### src/rtl/seg_scan_n_if.sv
// Bundle of the display-scanner data/control signals between a driver and seg_scan_n.
// The slave modport is the scanner itself; the master modport is whatever feeds it.
interface seg_scan_n_if #(
  parameter int NDIG = 4
);
  localparam int SW = 4 + $clog2(NDIG);

  logic              en;
  logic              lzb;
  logic [4*NDIG-1:0] digits;
  logic [NDIG-1:0]   an;
  logic [6:0]        seg;
  logic [SW-1:0]     sum;
  logic              frame;

  modport master (output en, lzb, digits, input an, seg, sum, frame);
  modport slave  (input en, lzb, digits, output an, seg, sum, frame);
endinterface

### src/rtl/seg_scan_n.sv
// Multiplexed N-digit seven-segment scanner with dead time between slots,
// leading-zero blanking, scan enable and a registered digit sum.
module seg_scan_n #(
  parameter int NDIG = 4,
  parameter int DIV  = 50000,
  parameter int DEAD = 2
) (
  input logic          clk,
  input logic          reset,
  seg_scan_n_if.slave  bus
);
  localparam int SW   = 4 + $clog2(NDIG);
  localparam int IW   = $clog2(NDIG);
  localparam int CMAX = (DIV > DEAD) ? DIV : DEAD;
  localparam int CW   = (CMAX > 1) ? $clog2(CMAX) : 1;

  localparam logic [CW-1:0] DIV_LAST  = CW'(DIV - 1);
  localparam logic [CW-1:0] DEAD_LAST = CW'((DEAD > 0) ? DEAD - 1 : 0);
  localparam logic [IW-1:0] IDX_LAST  = IW'(NDIG - 1);

  typedef enum logic {ST_SCAN, ST_DEAD} state_t;

  state_t          state;
  logic [CW-1:0]   cnt;
  logic [IW-1:0]   idx;
  logic [6:0]      snap;
  logic [NDIG-1:0] an_r;
  logic [6:0]      seg_r;
  logic            frame_r;
  logic [SW-1:0]   sum_r;

  logic [IW-1:0]   next_idx;
  logic [NDIG-1:0] an_cur;
  logic [NDIG-1:0] an_next;
  logic [NDIG-1:0] blank;
  logic            tail;
  logic [3:0]      nib;
  logic            nblank;
  logic [6:0]      slot_code;
  logic [SW-1:0]   total;

  function automatic logic [6:0] seg_code(input logic [3:0] d);
    case (d)
      4'h0: seg_code = 7'h01;
      4'h1: seg_code = 7'h4F;
      4'h2: seg_code = 7'h12;
      4'h3: seg_code = 7'h06;
      4'h4: seg_code = 7'h4C;
      4'h5: seg_code = 7'h24;
      4'h6: seg_code = 7'h20;
      4'h7: seg_code = 7'h0F;
      4'h8: seg_code = 7'h00;
      4'h9: seg_code = 7'h04;
      4'hA: seg_code = 7'h08;
      4'hB: seg_code = 7'h60;
      4'hC: seg_code = 7'h31;
      4'hD: seg_code = 7'h42;
      4'hE: seg_code = 7'h30;
      default: seg_code = 7'h38;
    endcase
  endfunction

  assign next_idx = (idx == IDX_LAST) ? '0 : idx + 1'b1;
  assign an_cur   = NDIG'(1) << idx;
  assign an_next  = NDIG'(1) << next_idx;

  // blank[i] is set when digit i and every more-significant digit are zero
  always_comb begin
    tail  = 1'b1;
    blank = '0;
    for (int unsigned k = 0; k < NDIG; k++) begin
      tail = tail & (bus.digits[4*(NDIG-1-k) +: 4] == 4'h0);
      blank[NDIG-1-k] = tail;
    end
    blank[0] = 1'b0;
  end

  always_comb begin
    nib    = '0;
    nblank = 1'b0;
    for (int unsigned i = 0; i < NDIG; i++) begin
      if (IW'(i) == next_idx) begin
        nib    = bus.digits[4*i +: 4];
        nblank = bus.lzb & blank[i];
      end
    end
    slot_code = nblank ? 7'h7F : seg_code(nib);
  end

  always_comb begin
    total = '0;
    for (int unsigned i = 0; i < NDIG; i++) begin
      total = total + SW'(bus.digits[4*i +: 4]);
    end
  end

  always_ff @(posedge clk) begin
    if (!reset) sum_r <= '0;
    else        sum_r <= total;
  end

  // en low only blanks outputs; state, cnt, idx and snap are held so the slot resumes
  always_ff @(posedge clk) begin
    if (!reset) begin
      state   <= ST_DEAD;
      idx     <= IDX_LAST;
      cnt     <= '0;
      snap    <= '1;
      an_r    <= '0;
      seg_r   <= '1;
      frame_r <= 1'b0;
    end else begin
      frame_r <= 1'b0;
      if (!bus.en) begin
        an_r  <= '0;
        seg_r <= '1;
      end else begin
        case (state)
          ST_SCAN: begin
            an_r  <= an_cur;
            seg_r <= snap;
            if (cnt == DIV_LAST) begin
              cnt <= '0;
              // zero dead time: the next slot starts on the very next edge
              if (DEAD == 0) begin
                idx     <= next_idx;
                snap    <= slot_code;
                an_r    <= an_next;
                seg_r   <= slot_code;
                frame_r <= (next_idx == '0);
              end else begin
                state <= ST_DEAD;
                an_r  <= '0;
                seg_r <= '1;
              end
            end else begin
              cnt <= cnt + 1'b1;
            end
          end
          default: begin
            an_r  <= '0;
            seg_r <= '1;
            if (DEAD == 0 || cnt == DEAD_LAST) begin
              state   <= ST_SCAN;
              cnt     <= '0;
              idx     <= next_idx;
              snap    <= slot_code;
              an_r    <= an_next;
              seg_r   <= slot_code;
              frame_r <= (next_idx == '0);
            end else begin
              cnt <= cnt + 1'b1;
            end
          end
        endcase
      end
    end
  end

  assign bus.an    = an_r;
  assign bus.seg   = seg_r;
  assign bus.frame = frame_r;
  assign bus.sum   = sum_r;
endmodule

### src/flat_wrapper.sv
// flat-port wrapper written by rule: the top's interface ports become plain ports
module seg_scan_n_flat 
#(
  parameter int NDIG = 4,
  parameter int DIV  = 50000,
  parameter int DEAD = 2
)
  (clk, reset, bus_en, bus_lzb, bus_digits, bus_an, bus_seg, bus_sum, bus_frame);
  seg_scan_n_if #(.NDIG(NDIG)) bus_i ();
  input logic clk;
  input logic reset;
  input wire logic [$bits(bus_i.en)-1:0] bus_en;
  input wire logic [$bits(bus_i.lzb)-1:0] bus_lzb;
  input wire logic [$bits(bus_i.digits)-1:0] bus_digits;
  output wire logic [$bits(bus_i.an)-1:0] bus_an;
  output wire logic [$bits(bus_i.seg)-1:0] bus_seg;
  output wire logic [$bits(bus_i.sum)-1:0] bus_sum;
  output wire logic [$bits(bus_i.frame)-1:0] bus_frame;
  assign bus_i.en = bus_en;
  assign bus_i.lzb = bus_lzb;
  assign bus_i.digits = bus_digits;
  assign bus_an = bus_i.an;
  assign bus_seg = bus_i.seg;
  assign bus_sum = bus_i.sum;
  assign bus_frame = bus_i.frame;
  seg_scan_n #(.NDIG(NDIG), .DIV(DIV), .DEAD(DEAD)) u_core (.clk(clk), .reset(reset), .bus(bus_i));
endmodule
### config.mk
export PLATFORM = asap7
export DESIGN_NAME = seg_scan_n_flat
export DESIGN_NICKNAME = d
export VERILOG_FILES = /design/src/rtl/seg_scan_n_if.sv /design/src/rtl/seg_scan_n.sv /design/src/flat_wrapper.sv
export SDC_FILE = /design/constraint.sdc
export NUM_CORES = 1
export LEC_CHECK = 0
export ABC_AREA = 1
export BUFFER_PORTS_ARGS = -buffer_cell BUFx2_ASAP7_75t_R
export CAP_MARGIN = 10
export CORE_UTILIZATION = 54
export CORNER = TC
export CTS_BUF_LIST = BUFx4_ASAP7_75t_R BUFx8_ASAP7_75t_R
export DETAILED_ROUTE_END_ITERATION = 8
export HOLD_SLACK_MARGIN = 8.0
export PLACE_DENSITY = 0.77
export RECOVER_POWER = 50
export SYNTH_ARGS = -nofsm -noshare
export SYNTH_HDL_FRONTEND = slang
export SYNTH_SLANG_ARGS = --single-unit
### constraint.sdc
# times in ps, capacitances in fF
create_clock -name clk -period 340 [get_ports clk]
set_clock_uncertainty 10 [all_clocks]
set_input_delay 17 -clock clk [delete_from_list [all_inputs] [get_ports clk]]
set_output_delay 17 -clock clk [all_outputs]
set_load 3 [all_outputs]
### asap7_excerpts/config.mk
# Some lines of asap7/config.mk
# A value set with ?= is a default, which the design's own settings replace.
export DONT_USE_CELLS          = *x1p*_ASAP7* *xp*_ASAP7*
export DONT_USE_CELLS          += SDF* ICG*
export PLACE_DENSITY ?= 0.60
export MIN_ROUTING_LAYER       ?= M2
export MIN_CLK_ROUTING_LAYER   ?= M4
export MAX_ROUTING_LAYER       ?= M7
### asap7_excerpts/tech.lef
# Some lines of asap7/lef/asap7_tech_1x_201209.lef
LAYER M2
  TYPE ROUTING ;
  DIRECTION HORIZONTAL ;
  WIDTH 0.018 ;
  PITCH 0.045 0.036 ;
END M2
LAYER M3
  TYPE ROUTING ;
  DIRECTION VERTICAL ;
  PITCH 0.036 ;
  WIDTH 0.018 ;
END M3
LAYER M4
  TYPE ROUTING ;
  DIRECTION HORIZONTAL ;
  PITCH 0.048 ;
  WIDTH 0.024 ;
END M4
LAYER M5
  TYPE ROUTING ;
  DIRECTION VERTICAL ;
  PITCH 0.048 ;
  WIDTH 0.024 ;
END M5
LAYER M6
  TYPE ROUTING ;
  DIRECTION HORIZONTAL ;
  PITCH 0.064 ;
  WIDTH 0.032 ;
END M6
LAYER M7
  TYPE ROUTING ;
  DIRECTION VERTICAL ;
  PITCH 0.064 ;
  WIDTH 0.032 ;
  TYPE ROUTING ;
  DIRECTION VERTICAL ;
END M7
# Some lines of asap7/lef/asap7sc7p5t_28_R_1x_220121a.lef
SITE asap7sc7p5t
  CLASS CORE ;
  SIZE 0.054 BY 0.270 ;
END asap7sc7p5t
### asap7_excerpts/setRC.tcl
# Some lines of asap7/setRC.tcl
# kohm/um and fF/um, for estimates until the routed wires are extracted.
set_layer_rc -layer M2 -resistance 4.62311E-02 -capacitance 1.84542E-01
set_layer_rc -layer M3 -resistance 3.63251E-02 -capacitance 1.53955E-01
set_layer_rc -layer M4 -resistance 2.03083E-02 -capacitance 1.89434E-01
set_layer_rc -layer M5 -resistance 1.93005E-02 -capacitance 1.71593E-01
set_layer_rc -layer M6 -resistance 1.18619E-02 -capacitance 1.76146E-01
set_layer_rc -layer M7 -resistance 1.25311E-02 -capacitance 1.47030E-01
set_wire_rc -signal -resistance 3.23151E-02 -capacitance 1.73323E-01
set_wire_rc -clock -resistance 5.13971E-02 -capacitance 1.44549E-01
### asap7_excerpts/cells.lib
/* Excerpt of the cell library that the flow read, with its values unchanged. It holds, for a
   selection of cell families, the type with the most total area after synthesis. Some cells of the
   worst setup path after synthesis are included. Delay tables are given for some arcs of that path,
   cut to the rows and columns near its slews and loads. Of an arc's conditions, only those that set
   its delay on the path are kept. All files have the units and conditions of the first. Other
   cells, attributes and tables are omitted. */
/* asap7/lib/NLDM/asap7sc7p5t_INVBUF_RVT_TT_nldm_220122.lib.gz */
library (asap7sc7p5t_INVBUF_RVT_TT_nldm_211120) {
  delay_model : table_lookup;
  capacitive_load_unit (1,ff);
  leakage_power_unit : "1pW";
  time_unit : "1ps";
  voltage_unit : "1V";
  nom_temperature : 25;
  nom_voltage : 0.7;
  operating_conditions (PVT_0P7V_25C) {
    process : 1;
    temperature : 25;
    voltage : 0.7;
  }
  lu_table_template (delay_template_7x7_x1) {
    variable_1 : input_net_transition;
    variable_2 : total_output_net_capacitance;
  }
  cell (INVx1_ASAP7_75t_R) {
    area : 0.04374;
    leakage_power () {
      value : 51.1588;
    }
    pin (Y) {
      direction : output;
      function : "!A";
      timing () {
        related_pin : "A";
        timing_sense : negative_unate;
        timing_type : combinational;
        cell_rise (delay_template_7x7_x1) {
          index_1 ("5, 10, 20");
          index_2 ("1.44, 2.88, 5.76");
          values ( \
            "9.84125, 15.5755, 26.9756", \
            "11.6159, 17.3129, 28.738", \
            "15.2686, 21.1646, 32.4575" \
          );
        }
      }
    }
    pin (A) {
      direction : input;
      capacitance : 0.619928;
    }
  }
}
/* asap7/lib/NLDM/asap7sc7p5t_SEQ_RVT_TT_nldm_220123.lib */
library (asap7sc7p5t_SEQ_RVT_TT_nldm_220123) {
  cell (DFFHQNx1_ASAP7_75t_R) {
    area : 0.2916;
    leakage_power () {
      value : 229.737;
    }
    pin (QN) {
      direction : output;
      function : "IQN";
    }
    pin (CLK) {
      direction : input;
      capacitance : 0.474736;
    }
    pin (D) {
      direction : input;
      capacitance : 0.558822;
    }
    ff (IQN,IQNN) {
      clocked_on : "CLK";
      next_state : "!D";
    }
  }
}
/* asap7/lib/NLDM/asap7sc7p5t_SIMPLE_RVT_TT_nldm_211120.lib.gz */
library (asap7sc7p5t_SIMPLE_RVT_TT_nldm_211120) {
  lu_table_template (delay_template_7x7_x1) {
    variable_1 : input_net_transition;
    variable_2 : total_output_net_capacitance;
  }
  cell (FAx1_ASAP7_75t_R) {
    area : 0.20412;
    pin (CON) {
      direction : output;
      function : "(!A * !B) + (!A * !CI) + (!B * !CI)";
      timing () {
        related_pin : "CI";
        timing_sense : negative_unate;
        timing_type : combinational;
        when : "(!A * B)";
        cell_rise (delay_template_7x7_x1) {
          index_1 ("20, 40");
          index_2 ("0.72, 1.44, 2.88, 5.76");
          values ( \
            "23.0903, 28.9828, 40.3977, 63.193", \
            "29.4827, 35.5839, 47.0042, 69.6555" \
          );
        }
      }
    }
    pin (SN) {
      direction : output;
      function : "(A * B * !CI) + (A * !B * CI) + (!A * B * CI) + (!A * !B * !CI)";
      timing () {
        related_pin : "B";
        timing_sense : non_unate;
        timing_type : combinational;
        cell_fall (delay_template_7x7_x1) {
          index_1 ("20, 40, 80");
          index_2 ("0.72, 1.44, 2.88");
          values ( \
            "41.1513, 55.1038, 82.0591", \
            "47.3629, 61.1132, 88.0844", \
            "58.2256, 73.4846, 101.631" \
          );
        }
      }
      timing () {
        related_pin : "CON";
        timing_sense : negative_unate;
        timing_type : combinational_fall;
        when : "(A * B * !CI)";
        cell_fall (delay_template_7x7_x1) {
          index_1 ("20, 40, 80");
          index_2 ("0.72, 1.44, 2.88");
          values ( \
            "14.0135, 17.6039, 24.0146", \
            "18.2866, 23.1746, 31.0126", \
            "23.8213, 30.5483, 41.0534" \
          );
        }
      }
    }
    pin (A) {
      direction : input;
      capacitance : 1.82696;
    }
    pin (B) {
      direction : input;
      capacitance : 1.99671;
    }
    pin (CI) {
      direction : input;
      capacitance : 1.49446;
    }
  }
  cell (NOR2x1_ASAP7_75t_R) {
    area : 0.08748;
    leakage_power () {
      value : 82.0628;
    }
    pin (Y) {
      direction : output;
      function : "(!A * !B)";
      timing () {
        related_pin : "A";
        timing_sense : negative_unate;
        timing_type : combinational;
        cell_rise (delay_template_7x7_x1) {
          index_1 ("20, 40");
          index_2 ("0.72, 1.44");
          values ( \
            "13.4771, 16.6966", \
            "16.7342, 20.6124" \
          );
        }
      }
    }
    pin (A) {
      direction : input;
      capacitance : 1.00136;
    }
    pin (B) {
      direction : input;
      capacitance : 1.01718;
    }
  }
}
# ---- Word-level counts from Yosys, hierarchy flattened
# Memories as Yosys holds them, arrays and structs flattened.
# Cells that the tools add are included.
dict set report totals {
  wordCells 55
  ff_bits 44
  output_inout_bits 18
  input_bits 20
  mem_bits_ro 112
  n_memories 1
}
dict set report classes {
  n_bitwise 5
  muxes 21
  add_sub_neg 5
  eq_ne 6
  reduce_logical 7
  shift 2
}
# name depth word_bits read_ports rd_ports_with_merged_regs write_ports line
set memory_table {}
lappend memory_table {{(name not given)} 16 7 1 0 0 seg_scan_n.sv:43} ;# case (d)
# operator count
set op_table {}
lappend op_table {{$mux 16} 3}
lappend op_table {{$mux 4} 7}
lappend op_table {{$mux 7} 4}
lappend op_table {{$add 16x1->16 const B} 1}
lappend op_table {{$eq 16x1->1 const B} 1}
lappend op_table {{$eq 16x16->1 const B} 1}
lappend op_table {{$add 6x4->6} 2}
lappend op_table {{$logic_not 4->1} 3}
lappend op_table {{$shl 1x2->4 const A} 2}
lappend op_table {{$mux 1} 6}
lappend op_table {{$add 4x4->5} 1}
lappend op_table {{$and 1x1->1} 5}
lappend op_table {{$eq 2x2->1 const A} 2}
lappend op_table {{$reduce_and 4->1} 1}
lappend op_table {{$reduce_and 3->1} 1}
lappend op_table {{$add 2x1->2 const B} 1}
lappend op_table {{$eq 1x2->1 const A} 1}
lappend op_table {{$eq 2x2->1 const B} 1}
lappend op_table {{$logic_not 2->1} 1}
lappend op_table {{$mux 2} 1}
lappend op_table {{$reduce_and 2->1} 1}

# ---- Logic depth before layout (Yosys ltp)
# An unclocked memory read counts as a cell.
dict set report logic_depth {
  ltp_word 11
  depth_mapped 10
  ltp_nobuf 10
}

# ---- Worst setup path before layout
# Ideal clock, no wire load.
dict set report synth_timing {
  path_type {input to register}
  from {input port bus_digits[5]}
  to {register u_core.sum_r[3] (netlist: u_core.bus.sum[3])}
  path_slack_ps -4.1
  setup_time_ps 21.5
  stages 8
  n_path_buf 0
  arrival_time_ps 312.5
  required_ps 308.5
  cell_sequence {INVx1 > FAx1 > FAx1 > NOR2x1 > FAx1 > INVx1 > FAx1 > NOR2x1}
}
dict set report synth_via {
  elab_chain_len 3
}
# element line
set synth_rtl {}
lappend synth_rtl {{from (decl)} flat_wrapper.sv:14} ;# input wire logic [$bits(bus_i.digits)-1:0] bus_digits;
lappend synth_rtl {{$add 4x4->5} seg_scan_n.sv:93} ;# total = total + SW'(bus.digits[4*i +: 4]);
lappend synth_rtl {{$add 6x4->6 (2 in series)} seg_scan_n.sv:93}
lappend synth_rtl {{to (signal assigned)} seg_scan_n.sv:99} ;# else sum_r <= total;
lappend synth_rtl {{to (decl)} seg_scan_n.sv:30} ;# logic [SW-1:0] sum_r;
# Every way passes these cells.
# A chain may end at the register's enable or synchronous reset.

# ---- Worst setup path after layout
dict set report layout_timing {
  from {register u_core.idx[0]}
  to {register u_core.seg_r[5] (netlist: u_core.bus.seg[5])}
}
dict set report layout_via {
  elab_chain_len 11
  word_cells_on_any_way 18
  cone_classes {add/sub: 1; eq/ne: 4; mux: 11; reduce/logical: 1; memory: 1}
}
# element line
set layout_rtl {}
lappend layout_rtl {{from (decl)} seg_scan_n.sv:25} ;# logic [IW-1:0] idx;
lappend layout_rtl {{from (signal assigned)} seg_scan_n.sv:126} ;# idx <= next_idx;
lappend layout_rtl {{from (signal assigned)} seg_scan_n.sv:146} ;# idx <= next_idx;
lappend layout_rtl {{$add 2x1->2 or $eq 2x2->1 (tied branches)} seg_scan_n.sv:63} ;# assign next_idx = (idx == IDX_LAST) ? '0 : idx + 1'b1;
lappend layout_rtl {{$mux 2 *} seg_scan_n.sv:63}
lappend layout_rtl {{$logic_not 2->1} seg_scan_n.sv:82} ;# if (IW'(i) == next_idx) begin
lappend layout_rtl {{$mux 4 (4 in series)} seg_scan_n.sv:82}
lappend layout_rtl {{$mem_v2 16x7} -}
lappend layout_rtl {{$mux 7 *} seg_scan_n.sv:87} ;# slot_code = nblank ? 7'h7F : seg_code(nib);
lappend layout_rtl {{$mux 7 *} seg_scan_n.sv:143} ;# if (DEAD == 0 || cnt == DEAD_LAST) begin
lappend layout_rtl {{$mux 7 *} seg_scan_n.sv:118} ;# case (state)
lappend layout_rtl {{to (signal assigned)} seg_scan_n.sv:121} ;# seg_r <= snap;
lappend layout_rtl {{to (signal assigned)} seg_scan_n.sv:129} ;# seg_r <= slot_code;
lappend layout_rtl {{to (signal assigned)} seg_scan_n.sv:149} ;# seg_r <= slot_code;
lappend layout_rtl {{to (decl)} seg_scan_n.sv:28} ;# logic [6:0] seg_r;
# Mark *: on every way between the ends. The rest lies on a longest branch, timed or not.

# ---- Use of the excerpt's cells after synthesis
# cell_type count total_area_um2
set synth_cells_by_type {}
lappend synth_cells_by_type {DFFHQNx1 44 12.830}
lappend synth_cells_by_type {NOR2x1 48 4.199}
lappend synth_cells_by_type {INVx1 68 2.974}
lappend synth_cells_by_type {FAx1 8 1.633}
lappend synth_cells_by_type {{other types (29)} 170 19.348}
lappend synth_cells_by_type {{all cells} 338 40.984}

# ---- Cell delays on the worst setup path before layout
# Ideal clock, no wire load.
dict set report synth_launch {
  path_type {input to register}
  port_arrival_ps 17.0
}
# cell_type arc edge_in_out input_transition_ps fanout load_cap_fF cell_delay_ps out_arrival_ps
set synth_path_arcs {}
lappend synth_path_arcs {INVx1 A->Y fall->rise 0.0 3 4.21 19.1 36.1}
lappend synth_path_arcs {FAx1 B->SN rise->fall 38.9 1 1.49 61.8 97.9}
lappend synth_path_arcs {FAx1 CI->SN fall->rise 40.4 2 2.01 68.1 166.0}
lappend synth_path_arcs {NOR2x1 B->Y rise->fall 69.6 2 2.11 28.3 194.3}
lappend synth_path_arcs {FAx1 CI->CON fall->rise 30.4 2 1.19 30.3 224.6}
lappend synth_path_arcs {INVx1 A->Y rise->fall 47.7 1 1.49 19.2 243.8}
lappend synth_path_arcs {FAx1 CI->CON fall->rise 21.2 2 1.65 31.0 274.8}
lappend synth_path_arcs {FAx1 CON->SN rise->fall 52.4 1 1.00 22.1 297.0}
lappend synth_path_arcs {NOR2x1 A->Y fall->rise 38.1 1 0.56 15.6 312.5}
dict set report synth_path_end {
  arrival_time_ps 312.5
  required_ps 308.5
  path_slack_ps -4.1
}

==> metrics.csv <==
metric;value;unit
maxCapViolations;0;
netlist_area;40.98;µm²
internal_power;0.2809;mW
viasPerCell;6.052;
fp.dieW;10.71;µm
clock_sinks;44;
firstDrtPassIters;4;
dpl_worst_slack;-37.00;ps
fin_nets;429;
postCtsSetupRepairBufs;0;
cts_tree;done;
switchingPower;0.1948;mW
leakage;38.55;nW
switching_share;40.95;%
numCtsBuffers;5;
grt_use_total;8.231;%
layout_min_cycle_time;315.7;ps
fin_setup_tns;0;ps
ant_nets;0;
grt_pass1_wl;1204;µm
reg2reg_slack;24;ps
yosysWarnings;1;
syn_nets;366;
rsz0062_at_grt;false;
status;finished, final reports clean;
min_path_type;in -> reg;
dr.first_iter.drc_count;54;
diodes;0;
cts_root_buf;BUFx4;
core.rowCount;31;
io_buffers;37;
clkSlewWorstSetupHoldPaths;29;ps
synth_cell_types;33;
tightest_slew;89.71;ps
seq_power_share;38.8;%
irDropWorstVdd;2.614;mV
worst_ep_required_time;376;ps
first_global_vias;2764;
multi_input_area;24.44;µm²
postSynthAreaPerCell;0.1213;µm²
dp.cells;447;
fillCellCount;366;
period_share;92.86;%
grt_overflow;0;
cp_max_fo;6;
slew_viol_final;0;
slew_headroom;71.97;%
vias;2808;
fmaxAchievable;3167;MHz
start_kind;flip-flop;
routabilityCongestion;0.5243;
dp_hpwl;569.5;µm
drc_errors;0;
grt_max_degree;16;
coreArea;72.32;µm²
p_clk_share;18.5;%
syn_inst;338;
dieArea;114.7;µm²
start_util;56.67;%
cts_resized;0;
clock_latency;59;ps
die_y;10.71;µm
fin_ws;24.29;ps
regArea;12.83;µm²
fin_cells;464;
ios;38;
post_drt_wl_per_cell;1.522;µm
synth-seq-cells;44;
drive_gt1_share;28.36;%
worstSetupPathType;reg -> reg;
critPathArrivalTime;351;ps
finalWirelength;706;µm
power;0.4758;mW
final_core_utilization;66.13;%
pwr_density_cell;9949;nW/µm²
syn2layout_area_growth;16.69;%
cts.path.max_buffers;2;
cp-end-kind;flip-flop;
cts.htree.levels;2;
setup_viol;0;
combinationalPowerShare;42.8;%
yosysSeqAreaShare;31.31;%
hold_viol;0;
==> cell usage after synthesis <==
cell type / count / area [µm²]
AND2x2: 5 / 0.4374
AND3x1: 11 / 0.9623
AND4x1: 3 / 0.3062
AO21x1: 10 / 0.8748
AO221x1: 1 / 0.1458
AO22x1: 2 / 0.2624
AO22x2: 1 / 0.1458
AO32x1: 4 / 0.4666
AOI21x1: 25 / 2.916
AOI22x1: 5 / 0.7290
BUFx2: 1 / 0.07290
BUFx3: 1 / 0.08748
BUFx6f: 1 / 0.1458
DFFHQNx1: 44 / 12.83
FAx1: 8 / 1.633
INVx1: 68 / 2.974
INVx2: 6 / 0.3499
INVx3: 2 / 0.1458
NAND2x1: 27 / 2.362
NAND2x2: 5 / 0.7290
NAND3x1: 8 / 1.283
NOR2x1: 48 / 4.199
NOR2x2: 5 / 0.7290
NOR3x1: 8 / 1.283
OA211x2: 2 / 0.2333
OA21x2: 7 / 0.7144
OA22x2: 1 / 0.1458
OAI21x1: 8 / 0.9331
OAI22x1: 5 / 0.7290
OR3x1: 4 / 0.3499
OR4x1: 2 / 0.2041
XNOR2x2: 3 / 0.4811
XOR2x2: 7 / 1.123
==> placed cells by master (no fill, tap or decap), drive strengths merged <==
master / count
OR4: 2
AO32: 4
NOR3: 8
XNOR2: 3
AND3: 11
OR3: 4
BUF: 64
NOR2: 53
AND2: 5
AND4: 3
AO221: 1
OA21: 7
INV: 79
NAND3: 8
DFFHQN: 44
OAI22: 5
AOI21: 25
OA22: 1
AOI22: 5
AO21: 10
AO22: 3
NAND2: 32
OA211: 2
FA: 8
XOR2: 7
OAI21: 8
==> flip-flops by register name, summed over array words and instances (netlist names) <==
signal,count
u_core.snap,7
u_core.idx,2
u_core.state,1
u_core.bus.sum,6
u_core.cnt,16
u_core.bus.an,4
u_core.bus.seg,7
u_core.bus.frame,1
==> metrics by stage <==
| stage | instance area, µm² | hold slack (ps) |
|---|---|---|
| global placement | 46.42 | 43.41 |
| detailed placement | 46.42 | 43.44 |
| floorplan | 41.09 | 26.40 |
| CTS | 47.87 | 8.586 |
| global route | 47.82 | 8.448 |
| finish | 47.82 | 9.012 |
==> layer usage <==
layer,wire length (µm),GRT usage [%],vias to the layer above,share of wire [%]
M1,-,-,1182,-
M2,287,19.20,1475,41
M3,331,15.84,130,47
M4,69,3.210,21,9.8
M5,18,1.838,0,2.5
M6,0,0,0,0
M7,0,0,-,0
==> worst paths after layout <==
check / from / end / depth (start not counted)
hold reg to reg: u_core.snap[2] / u_core.snap[2] / 1
hold / removal: bus_digits[12] / u_core.bus.sum[0] / 4
setup reg to reg: u_core.idx[0] / u_core.bus.seg[5] / 8
setup / recovery: u_core.idx[0] / u_core.bus.seg[5] / 8
==> power groups by stage <==
stage          clock network, mW  registers [mW]  logic, mW
2_1_floorplan                  0           0.187      0.172
3_3_place_gp                   0           0.191      0.200
3_5_place_dp                   0           0.191      0.202
4_1_cts                   0.0887           0.185      0.205
5_1_grt                   0.0931           0.185      0.214
6_report                  0.0878           0.185      0.203
==> repair_timing <==
item / 4_1_cts / 5_1_grt
hold buffers: 9 / 0
endpoints found under the setup margin: 0 / 0
hold endpoints to repair: 11 / 0
==> cells by family after synthesis <==
family / count (synthesis) / synth area share [%]
and+or+nand+nor: 126 / 31.34
AOI/OAI and AO/OA: 71 / 20.24
buffers and inverters: 79 / 9.214
DFF: 44 / 31.31
adders and majority gates: 8 / 3.984
xor gates and xnor gates: 10 / 3.913
==> area by class of cell <==
class | instances | share of cell area [%]
Clock buffer | 5 | 1.067
Clock inverter | 3 | 0.5793
Inverter | 76 | 7.348
Multi-Input combinational cell | 215 | 51.10
Sequential cell | 44 | 26.83
Tap cell | 62 | 3.780
Timing Repair Buffer | 59 | 9.299
==> worst max-delay path, stage by stage (launching register included) <==
cell and delay, ps:
DFFHQNx1 89, INVx2 23, NOR2x1 28, AO22x1 44, NOR2x2 24, INVx2 25
AOI21x1 24, AOI21x1 18, AOI21x1 14
(Power assumes the default switching activity.)
